==> config.mk <==
export PLATFORM = ihp-sg13g2
export DESIGN_NAME = wave_sequencer
export DESIGN_NICKNAME = d
export VERILOG_FILES = /design/src/rtl/wave_sequencer.sv
export SDC_FILE = /design/constraint.sdc
export NUM_CORES = 1
export LEC_CHECK = 0
export ABC_AREA = 1
export BUFFER_PORTS_ARGS = -buffer_cell sg13g2_buf_2
export CAP_MARGIN = 20
export CORE_ASPECT_RATIO = 0.75
export CORE_UTILIZATION = 45
export CTS_CLUSTER_DIAMETER = 40
export CTS_CLUSTER_SIZE = 4
export DETAILED_ROUTE_END_ITERATION = 16
export GPL_ROUTABILITY_DRIVEN = 0
export PLACE_DENSITY = 0.66
export SLEW_MARGIN = 30
export SYNTH_ARGS = -nofsm -noshare
export SYNTH_HDL_FRONTEND = slang
export SYNTH_SLANG_ARGS = --single-unit
==> constraint.sdc <==
create_clock -name clk -period 1.75 [get_ports clk]
set_clock_uncertainty 0.05 [all_clocks]
set_input_delay 0.35 -clock clk [delete_from_list [all_inputs] [get_ports clk]]
set_output_delay 0.35 -clock clk [all_outputs]
set_load 0.005 [all_outputs]
==> src/rtl/wave_sequencer.sv <==
// Command-driven 8-bit waveform sequencer for the lab DAC.
// Plays square/saw/triangle/inv-saw for N periods or until abort.
module wave_sequencer #(
  parameter logic [7:0] IDLE_LEVEL = 8'h80
) (
  input  logic       clk,
  input  logic       rst,
  input  logic       cmd_valid,
  output logic       cmd_ready,
  input  logic [1:0] cmd_wave,
  input  logic [7:0] cmd_div,
  input  logic [7:0] cmd_periods,
  input  logic       abort,
  output logic [7:0] wave_out,
  output logic       busy,
  output logic       done,
  output logic [7:0] period_cnt
);

  typedef enum logic {IDLE, RUN} state_t;

  state_t     state, n_state;
  logic [1:0] wave_q, n_wave;
  logic [7:0] div_q, n_div;
  logic [7:0] periods_q, n_periods;
  logic [7:0] phase, n_phase;
  logic [7:0] presc, n_presc;
  logic [7:0] n_cnt, cnt_inc;
  logic [7:0] n_sample;
  logic       n_done;

  function automatic logic [7:0] decode(
    input logic [1:0] w,
    input logic [7:0] p
  );
    logic [7:0] s;
    s = p;
    unique case (w)
      2'd0: s = p[7] ? 8'h00 : 8'hFF;
      2'd1: s = p;
      2'd2: s = p[7] ? ~{p[6:0], 1'b0}
                     : {p[6:0], 1'b0};
      2'd3: s = ~p;
    endcase
    return s;
  endfunction

  always_comb begin
    n_state   = state;
    n_wave    = wave_q;
    n_div     = div_q;
    n_periods = periods_q;
    n_phase   = phase;
    n_presc   = presc;
    n_cnt     = period_cnt;
    n_done    = 1'b0;
    cnt_inc   = (period_cnt == 8'hFF) ? 8'hFF
                                      : period_cnt + 8'd1;
    unique case (state)
      IDLE: begin
        if (cmd_valid) begin
          n_wave    = cmd_wave;
          n_div     = cmd_div;
          n_periods = cmd_periods;
          n_phase   = '0;
          n_presc   = '0;
          n_cnt     = '0;
          n_state   = RUN;
        end
      end
      RUN: begin
        if (presc == div_q) begin
          n_presc = '0;
          n_phase = phase + 8'd1;
          if (phase == 8'hFF) begin
            n_cnt = cnt_inc;
            if (periods_q != 8'd0 &&
                cnt_inc == periods_q) begin
              n_state = IDLE;
              n_done  = 1'b1;
            end
          end
        end else begin
          n_presc = presc + 8'd1;
        end
        // abort overrides completion but keeps the count
        if (abort) begin
          n_state = IDLE;
          n_phase = '0;
          n_presc = '0;
          n_done  = 1'b0;
        end
      end
    endcase
    n_sample = (n_state == RUN) ? decode(n_wave, n_phase)
                                : IDLE_LEVEL;
  end

  always_ff @(posedge clk or negedge rst) begin
    if (!rst) begin
      state      <= IDLE;
      wave_q     <= '0;
      div_q      <= '0;
      periods_q  <= '0;
      phase      <= '0;
      presc      <= '0;
      period_cnt <= '0;
      wave_out   <= IDLE_LEVEL;
      done       <= 1'b0;
    end else begin
      state      <= n_state;
      wave_q     <= n_wave;
      div_q      <= n_div;
      periods_q  <= n_periods;
      phase      <= n_phase;
      presc      <= n_presc;
      period_cnt <= n_cnt;
      wave_out   <= n_sample;
      done       <= n_done;
    end
  end

  assign busy      = (state == RUN);
  assign cmd_ready = (state == IDLE);

endmodule

==> results of run 1 <==
[tightest hold or removal path, stage by stage]
cell and delay, ns:
buf_2 0.06, nand2_1 0.03, o21ai_1 0.04
[per-stage QoR]
stage / TNS, ns / setup WS [ns] / instance area [um2] / hold slack, ns
global placement: 0 / 0.127 / 5690 / 0.241
global route: -0.127 / -0.0204 / 6030 / 0.196
detailed placement: 0 / 0.0518 / 5690 / 0.245
CTS: 0 / 0.0228 / 5840 / 0.207
floorplan: 0 / 0.281 / 5180 / 0.231
finish: 0 / 0.122 / 6030 / 0.219
[repair_timing]
action / in CTS / in global routing
gates resized for setup: 0 / 11
setup buffers: 0 / 18
endpoints found under the setup margin: 0 / 9
hold buffers: 0 / 0
[path summary, 6_finish.rpt]
kind | to | slack [ns] | from | cells past startpoint
max in group asynchronous | presc[3]$_DFFE_PN0P_ | 0.89 | rst | 3
min reg2reg | period_cnt[3]$_DFFE_PN0P_ | 0.26 | period_cnt[3]$_DFFE_PN0P_ | 2
min | periods_q[3]$_DFFE_PN0P_ | 0.22 | cmd_periods[3] | 3
max | wave_out[1]$_DFF_PN0_ | 0.12 | period_cnt[1]$_DFFE_PN0P_ | 16
min in group asynchronous | wave_out[3]$_DFF_PN0_ | 0.30 | rst | 1
max reg2reg | wave_out[1]$_DFF_PN0_ | 0.12 | period_cnt[1]$_DFFE_PN0P_ | 16
[layer usage]
layer	part of all wire [%]	track usage (%)	vias up
Metal2	53	15.6	1115
Metal1	-	-	1374
Metal3	45	10.5	47
Metal5	0.14	0	-
Metal4	2.1	0.0702	2
[synthesized netlist by cell type (all sizes together)]
master  instances
nand2          98
a22oi           2
nor2b           4
nor3            5
xnor2          15
nand3          18
inv            46
nand2b          4
nand4           4
a21o            2
mux2            9
nand3b          1
buf             4
nor2           58
a21oi          18
o21ai          24
dfrbpq         52
[layout make-up]
cell class / instances / area share (%)
timing repair buffer: 82 / 11.8
clock buffer: 9 / 2.17
clock inverter: 4 / 0.361
sequential: 52 / 42.3
inverter: 46 / 4.15
multi-input combinational: 262 / 39.2
[cells in the final DEF, fill, tap and decap left out, types with 4 or more instances in the layout]
cell type	count
nor2_1	48
inv_1	50
nor2b_1	4
mux2_1	9
nand4_1	4
a21oi_1	16
nor3_1	4
o21ai_1	24
buf_2	43
buf_4	10
nor2_2	10
dfrbpq_1	50
nand2b_1	4
nand2_2	9
buf_1	36
nand2_1	89
xnor2_1	15
nand3_1	18
[registers in the layout (all words and copies together), names as in the netlist]
| register | cells |
|---|---|
| periods_q | 8 |
| done | 1 |
| busy | 1 |
| presc | 8 |
| div_q | 8 |
| wave_out | 8 |
| wave_q | 2 |
| period_cnt | 8 |
| phase | 8 |
[power by group through the flow]
stage	logic (mW)	clock network [mW]	registers (mW)
after global placement	0.410	0	1.87
after global routing	0.489	0.514	1.86
after detailed placement	0.415	0	1.87
after floorplan	0.276	0	1.86
after CTS	0.418	0.473	1.85
final	0.431	0.455	1.85
[cells by family (layout without fill, tap and decap cells)]
logic type             after synthesis  count (layout)
AND/OR/NAND/NOR                    192             192
XOR/XNOR                            15              15
flip-flops                          52              52
AO/OA/AOI/OAI                       46              46
buffers and inverters               50             141
multiplexers                         9               9
==> results.cfg, run 1 <==
[timing]
fin_crit_ns = 1.63
rsz0062_at_grt = yes
drv_fanout = 0
setup_viol = 0
finalMaxSlewViolations = 0
hold_violations = 0
max_freq_mhz = 614
slew_headroom_pct = 86.0
worst_pin_slew_ns = 0.350
fin_crit_sh_pct = 93.0

[route]
wl_um = 9320
wire_per_inst_um = 20.5
wl_metal2_um = 4930
vias = 2538
routed_via_density = 5.58
drc_errors = 0
drt_iter0_markers = 140
wl_metal4_um = 196
ant_nets = 0
firstDrtPassIters = 4
dr_wl_metal3_um = 4180

[setup_path]
critPathArrivalTime_ns = 1.71
worstSetupEndpointType = register
slowest_stage = dfrbpq_2
cp_cell_sequence = buf_1 -> buf_1 -> buf_1 -> buf_1 -> buf_1 -> buf_1 -> buf_1 -> xnor2_1 -> a21oi_1 -> nor2_1 -> nand2_1 -> nor2_2 -> nand2_2 -> a21oi_2 -> buf_8 -> nor2_1
critPathKind = register to register
startpoint_type = register
slowest_delay_ns = 0.21
cp.required_ns = 1.83
crit_family = buffers and inverters
path_common_cell = buf_1
cp_num_buf_inv = 8
path_max_fanout = 8

[global_route]
grt.total_usage_pct = 6.34
grt_pass1_wl_um = 14700
antenna_found_initial = 0
grt_max_degree = 9
grt_overflow = 0
grt_pass1_vias = 2554

[cts]
clk_pin_slew_ns = 0.05
insertion_delay_ns = 0.24
htreeDepth = 3
clock-sinks = 52
cts_buffer_depth = 2
clock_tree.root_cell = buf_4
cts_tree = built
cts_buffers = 9

[power]
p_sw_mw = 0.545
power_density_nw_per_um2 = 453
power.leakage_nw = 350
ir_drop_v = 0.0142
seq_power_share_pct = 67.5
p_int_mw = 2.19
share_comb_of_total_power_pct = 15.8
power.total_mw = 2.73
sw_frac_of_total_pct = 19.9
clkPwrFrac_pct = 16.7

[placement]
port_buffers = 40
dp_cells = 424
dp_hpwl_um = 7240

[logic_synthesis]
avgSynthCellArea_um2 = 14.2
yosys.cell_types.count = 23
yosysSeqAreaShare_pct = 49.2
yosysWarningCount = 1
synth_cells = 364
muxShareOfSynthArea_pct = 3.15
synthXorXnorAreaFrac_pct = 4.20
synth-compound-area-share_pct = 8.37
synth_top_cell_area_share_pct = 49.2
synth_top_area_cell = dfrbpq_1
synth.cell_area_um2 = 5180
synth_seq_cells = 52
syn_nets = 386
synthTopCellsByArea = dfrbpq_1 49%, nand2_1 13%, nor2_1 7.1%
synth_comb_area_leader = simple AND/OR/NAND/NOR gates
yosys.area_share.simple_pct = 29.6

[status]
outcome = finished clean

[floorplanning]
core-area_um2 = 11200
die_area_um2 = 20300
rows = 24
die_h_um = 128
ios = 41
initial_core_util_pct = 46.3
tap-cell-count = 0
die_x_um = 159

[layout]
multi_input_area_um2 = 2370
fin_cells = 455
final-seq-area_um2 = 2550
post-route-util_pct = 53.9
drive_above_1_share_pct = 17.4
nets = 475
filler_cell_count = 636
diodes = 0
area_growth_pct = 16.4

[min_path]
hp-class = input port to register

[run]
max_cap_viol_count = 0
Power figures use the tool's default switching activity.
==> inputs of run 2 (changes only) <==
--- a/config.mk
+++ b/config.mk
@@ -8,13 +8,15 @@
 export ABC_AREA = 1
 export BUFFER_PORTS_ARGS = -buffer_cell sg13g2_buf_2
 export CAP_MARGIN = 20
+export CELL_PAD_IN_SITES_DETAIL_PLACEMENT = 1
+export CELL_PAD_IN_SITES_GLOBAL_PLACEMENT = 2
 export CORE_ASPECT_RATIO = 0.75
-export CORE_UTILIZATION = 45
+export CORE_UTILIZATION = 37
 export CTS_CLUSTER_DIAMETER = 40
 export CTS_CLUSTER_SIZE = 4
 export DETAILED_ROUTE_END_ITERATION = 16
 export GPL_ROUTABILITY_DRIVEN = 0
-export PLACE_DENSITY = 0.66
+export PLACE_DENSITY_LB_ADDON = 0.1
 export SLEW_MARGIN = 30
 export SYNTH_ARGS = -nofsm -noshare
 export SYNTH_HDL_FRONTEND = slang
==> constraint.sdc (replaced) <==
create_clock -name clk -period 1.55 [get_ports clk]
set_clock_uncertainty 0.05 [all_clocks]
set_input_delay 0.31 -clock clk [delete_from_list [all_inputs] [get_ports clk]]
set_output_delay 0.31 -clock clk [all_outputs]
set_load 0.005 [all_outputs]
==> results.cfg, run 2 (synthesized netlist as in run 1, its figures left out) <==
[placement]
port_buffers = 40
dp_hpwl_um = 8890

[cts]
clock-sinks = 52
clk_pin_slew_ns = 0.06
cts_buffers = 9
clock_tree.root_cell = buf_4
cts_hold_buf = 0
cts_buffer_depth = 2
htreeDepth = 3
insertion_delay_ns = 0.24
cts_tree = built

[min_path]
hp-class = input port to register
holdPathStages = 3

[layout]
final_common_cell = nand2_1
drive_above_1_share_pct = 22.0
final_cell_mix = 82 x nand2_1, 64 x buf_1, 56 x buf_2, 52 x dfrbpq_1, 49 x inv_1
diodes = 0
nets = 519
area_growth_pct = 24.8
filler_cell_count = 999

[route]
routed_via_density = 5.46
ant_nets = 0
drc_errors = 0
wire_per_inst_um = 23.0
firstDrtPassIters = 4
drt_iter0_markers = 103
wl_um = 11500
vias = 2724

[setup_path]
cp.depth = 16
startpoint_type = register
crit_family = simple AND/OR/NAND/NOR gates
cp_num_buf_inv = 3
r2r_slack_ns = -0.09
cp.required_ns = 1.62
path_max_fanout = 8
critPathArrivalTime_ns = 1.71
rr_worst_depth = 16
path_common_cell = nor2_2
slowest_delay_ns = 0.20
critPathKind = register to register
cp_cell_sequence = nand3_1 -> nor2_2 -> nand2_2 -> nor2_2 -> nand3_1 -> buf_8 -> buf_1 -> nand2_2 -> nor2_2 -> nor2_2 -> nand2_2 -> nor2_2 -> nand2_2 -> a21oi_2 -> buf_8 -> nor2_2
slowest_stage = dfrbpq_1
worstSetupEndpointType = register

[floorplanning]
core-area_um2 = 13400
rows = 26
initial_core_util_pct = 38.7
die_x_um = 172
tap-cell-count = 0
ios = 41
die_area_um2 = 23600
die_h_um = 137

[global_route]
grt_overflow = 0
antenna_found_initial = 0
grt_pass1_wl_um = 18700
grt.total_usage_pct = 6.84
grt_pass1_vias = 3029
grt_max_degree = 9

[timing]
finalMaxSlewViolations = 0
setup_tns_ns = -0.765
worst_pin_slew_ns = 0.325
hold_violations = 0
fin_crit_sh_pct = 106
slew_headroom_pct = 87.1
rsz0062_at_grt = yes
max_freq_mhz = 611
drv_fanout = 0
fin_ws_ns = -0.0859
setup_viol = 11
fin_crit_ns = 1.64

[power]
power_density_nw_per_um2 = 491
ir_drop_v = 0.00840
power.total_mw = 3.18
power.leakage_nw = 410

[status]
outcome = finished with violations
violations = setup timing

[run]
max_cap_viol_count = 0
-- run 2: changes by cell type in the layout (fill, tap and decap cells not counted), sizes merged --
cell	before	now
buf	91	135
-- run 2: routing by layer --
metal   up-vias  routed length, um  GRT usage (%)  share of wire, %
Metal5        -                  0              0                 0
Metal4        0                120              0               1.0
Metal3       23               5650           12.4                49
Metal2     1237               5720           15.1                50
Metal1     1464                  -              -                 -
-- run 2: path summary, 6_finish.rpt --
| kind | from | endpoint |
|---|---|---|
| worst max-delay path | period_cnt[0]$_DFFE_PN0P_ | wave_out[7]$_DFF_PN1_ |
| worst min-delay path | cmd_periods[0] | periods_q[0]$_DFFE_PN0P_ |
| worst max register to register | period_cnt[0]$_DFFE_PN0P_ | wave_out[7]$_DFF_PN1_ |
| worst min register to register | period_cnt[3]$_DFFE_PN0P_ | period_cnt[3]$_DFFE_PN0P_ |
| max in group asynchronous | rst | periods_q[4]$_DFFE_PN0P_ |
| min in group asynchronous | rst | phase[5]$_DFF_PN0_ |
-- run 2: final cells by class --
cell class              count  area, um2  area share [%]
multi-input cells         262       2430            37.5
repair buffers            126       1090            16.8
inverters                  46        252            3.90
flip-flops and latches     52       2550            39.4
clock buffers               9        131            2.02
clock inverters             4       21.8           0.337
-- run 2: timing repair --
action                                  in CTS  in global routing
endpoints found under the hold margin        0                  0
resized for setup                           11                 21
endpoints found under the setup margin       9                 12
setup buffers                               21                 13
pin swaps                                    8                 13
-- run 2: per-stage QoR --
step / worst slack [ns] / hold slack (ns) / cell area [um2] / utilization [%] / cells
finish: -0.0859 / 0.181 / 6460 / 48.3 / 499
global route: -0.242 / 0.161 / 6460 / 48.3 / 499
detailed placement: -0.0597 / 0.257 / 5980 / 44.7 / 460
global placement: -0.0276 / 0.246 / 5980 / 44.7 / 460
floorplan: 0.0815 / 0.231 / 5180 / - / 364
CTS: -0.00260 / 0.172 / 6340 / 47.3 / 494
-- run 2: tightest hold or removal path, stage by stage --
cell and delay (ns):
buf_2 0.06, nand2_1 0.04, o21ai_1 0.04
-- run 2: report_power, final --
part,internal [mW],switching (mW)
registers,2.02,0.0528
logic,0.258,0.307
clock network,0.222,0.313
total,2.50,0.673
==> inputs of run 3 (changes only) <==
--- a/config.mk
+++ b/config.mk
@@ -6,7 +6,7 @@
 export NUM_CORES = 1
 export LEC_CHECK = 0
 export ABC_AREA = 1
-export BUFFER_PORTS_ARGS = -buffer_cell sg13g2_buf_2
+export BUFFER_PORTS_ARGS = -buffer_cell sg13g2_buf_1
 export CAP_MARGIN = 20
 export CELL_PAD_IN_SITES_DETAIL_PLACEMENT = 1
 export CELL_PAD_IN_SITES_GLOBAL_PLACEMENT = 2
@@ -16,6 +16,7 @@
 export CTS_CLUSTER_SIZE = 4
 export DETAILED_ROUTE_END_ITERATION = 16
 export GPL_ROUTABILITY_DRIVEN = 0
+export MAX_ROUTING_LAYER = Metal4
 export PLACE_DENSITY_LB_ADDON = 0.1
 export SLEW_MARGIN = 30
 export SYNTH_ARGS = -nofsm -noshare
==> results.cfg, run 3 (synthesized netlist as in run 1, its figures left out) <==
[timing]
max_freq_mhz = 637
rsz0062_at_grt = yes
fin_ws_ns = -0.0190
drv_fanout = 0
fin_crit_sh_pct = 101
hold_violations = 0
fin_crit_ns = 1.57
holdWs_ns = 0.178
worst_pin_slew_ns = 0.349
setup_viol = 8
finalMaxSlewViolations = 0
slew_headroom_pct = 86.1

[global_route]
grt_max_degree = 9
grt_overflow = 0
grt_pass1_wl_um = 17200
grt.total_usage_pct = 8.78
grt_pass1_vias = 2803
antenna_found_initial = 0

[cts]
cts_buffer_depth = 2
htreeDepth = 3
cts_tree = built
insertion_delay_ns = 0.24
clock_tree.root_cell = buf_4
cts_buffers = 9
clock-sinks = 52
clk_pin_slew_ns = 0.05

[power]
sw_frac_of_total_pct = 21.2
p_sw_mw = 0.667
power_density_nw_per_um2 = 506
seq_power_share_pct = 65.8
ir_drop_v = 0.00421
p_int_mw = 2.48
power.leakage_nw = 419
clkPwrFrac_pct = 17.1
share_comb_of_total_power_pct = 17.1

[route]
wl_um = 10900
firstDrtPassIters = 4
routed_via_density = 5.34
drt_iter0_markers = 83
wl_metal2_um = 5430
dr_wl_metal3_um = 5380
wl_metal4_um = 64
wire_per_inst_um = 22.9
ant_nets = 0
vias = 2544
drc_errors = 0

[setup_path]
cp.required_ns = 1.63
path_max_fanout = 8
cp_cell_sequence = nand3_1 -> nor2_2 -> nand2_2 -> nor2_2 -> nand3_1 -> buf_8 -> buf_8 -> nand2_2 -> nand2_2 -> nand2_2 -> nand2_2 -> nor2_2 -> nand2_2 -> a21oi_2 -> buf_8 -> nor2_1
critPathKind = register to register
r2r_slack_ns = -0.02
critPathLaunch = period_cnt[0]$_DFFE_PN0P_
rr_endpoint = wave_out[6]$_DFF_PN0_
rr_startpoint = period_cnt[0]$_DFFE_PN0P_
worstSetupEndpointType = register
startpoint_type = register
slowest_stage = dfrbpq_2
rr_worst_depth = 16
critPathArrivalTime_ns = 1.65
path_common_cell = nand2_2
slowest_delay_ns = 0.20

[layout]
final_area_um2 = 6220
drive_above_1_share_pct = 13.2
final_common_cell = buf_1
nets = 496
final_cell_mix = 88 x buf_1, 79 x nand2_1, 51 x dfrbpq_1, 50 x inv_1, 44 x nor2_1
final-seq-area_um2 = 2550
area_growth_pct = 20.0
diodes = 0
filler_cell_count = 1008
multi_input_area_um2 = 2430

[floorplanning]
die_h_um = 137
die_area_um2 = 23600
initial_core_util_pct = 38.7
rows = 26
tap-cell-count = 0
core-area_um2 = 13400
die_x_um = 172
ios = 41

[placement]
dp_hpwl_um = 8580
port_buffers = 40
dpl_cell_area_um2 = 5890

[status]
violations = setup timing
outcome = finished with violations

[min_path]
min_delay_worst_endpoint = periods_q[6]$_DFFE_PN0P_
holdPathStages = 3
holdCritStartpoint = cmd_periods[6]
hp-class = input port to register

[run]
max_cap_viol_count = 0
## run 3: area by class of cell
class                           instances  share of cell area, %
Timing Repair Buffer                  103                   13.5
Multi-Input combinational cell        262                   39.0
Inverter                               46                   4.03
Sequential cell                        52                   41.0
Clock buffer                            9                   2.10
Clock inverter                          4                  0.350
## run 3: metrics by stage
stage	utilization (%)	setup TNS [ns]	std cells	setup WS, ns	power [mW]
after floorplan	-	0	364	0.0815	2.41
after global placement	43.9	-0.260	455	-0.0594	2.61
after detailed placement	43.9	-0.365	455	-0.0701	2.62
after CTS	45.5	-0.124	473	-0.0233	3.16
final	46.4	-0.105	476	-0.0190	3.15
after global routing	46.4	-1.26	476	-0.143	3.31
## run 3: power groups by stage
stage	sequential, mW	clock [mW]	combinational, mW
CTS	2.07	0.568	0.525
finish	2.07	0.540	0.538
detailed placement	2.10	0	0.518
global route	2.08	0.620	0.611
global placement	2.10	0	0.510
floorplan	2.10	0	0.312
## run 3: per-layer routing
layer	up-vias	share of wire, %	GRT usage, %
Metal5	-	0	-
Metal4	0	0.59	0
Metal3	10	49	11.6
Metal2	1114	50	14.0
Metal1	1420	-	-
## run 3: worst max-delay path by stage
stage / to / slack (ns) / cells past startpoint
after global placement: wave_out[2]$_DFF_PN0_ / -0.06 / 13
after global routing: wave_out[6]$_DFF_PN0_ / -0.14 / 16
after CTS: wave_out[7]$_DFF_PN1_ / -0.02 / 16
after detailed placement: wave_out[2]$_DFF_PN0_ / -0.07 / 13
final: wave_out[6]$_DFF_PN0_ / -0.02 / 16
after floorplan: wave_out[0]$_DFF_PN0_ / 0.08 / 14
## run 3: worst max-delay path: cells and delay by family, from the launching register on
family	cells	cell delay [ns]
buf+inv	3	0.33
simple gates	12	0.78
compound gates	1	0.10
flops	1	0.20
## run 3: timing repair
| item | in CTS | in global routing |
|---|---|---|
| cloned | 0 | 0 |
| setup buffers | 5 | 4 |
| hold buffers | 0 | 0 |
| pin swaps | 1 | 10 |
| resized for setup | 1 | 24 |
| setup endpoints to repair | 8 | 18 |
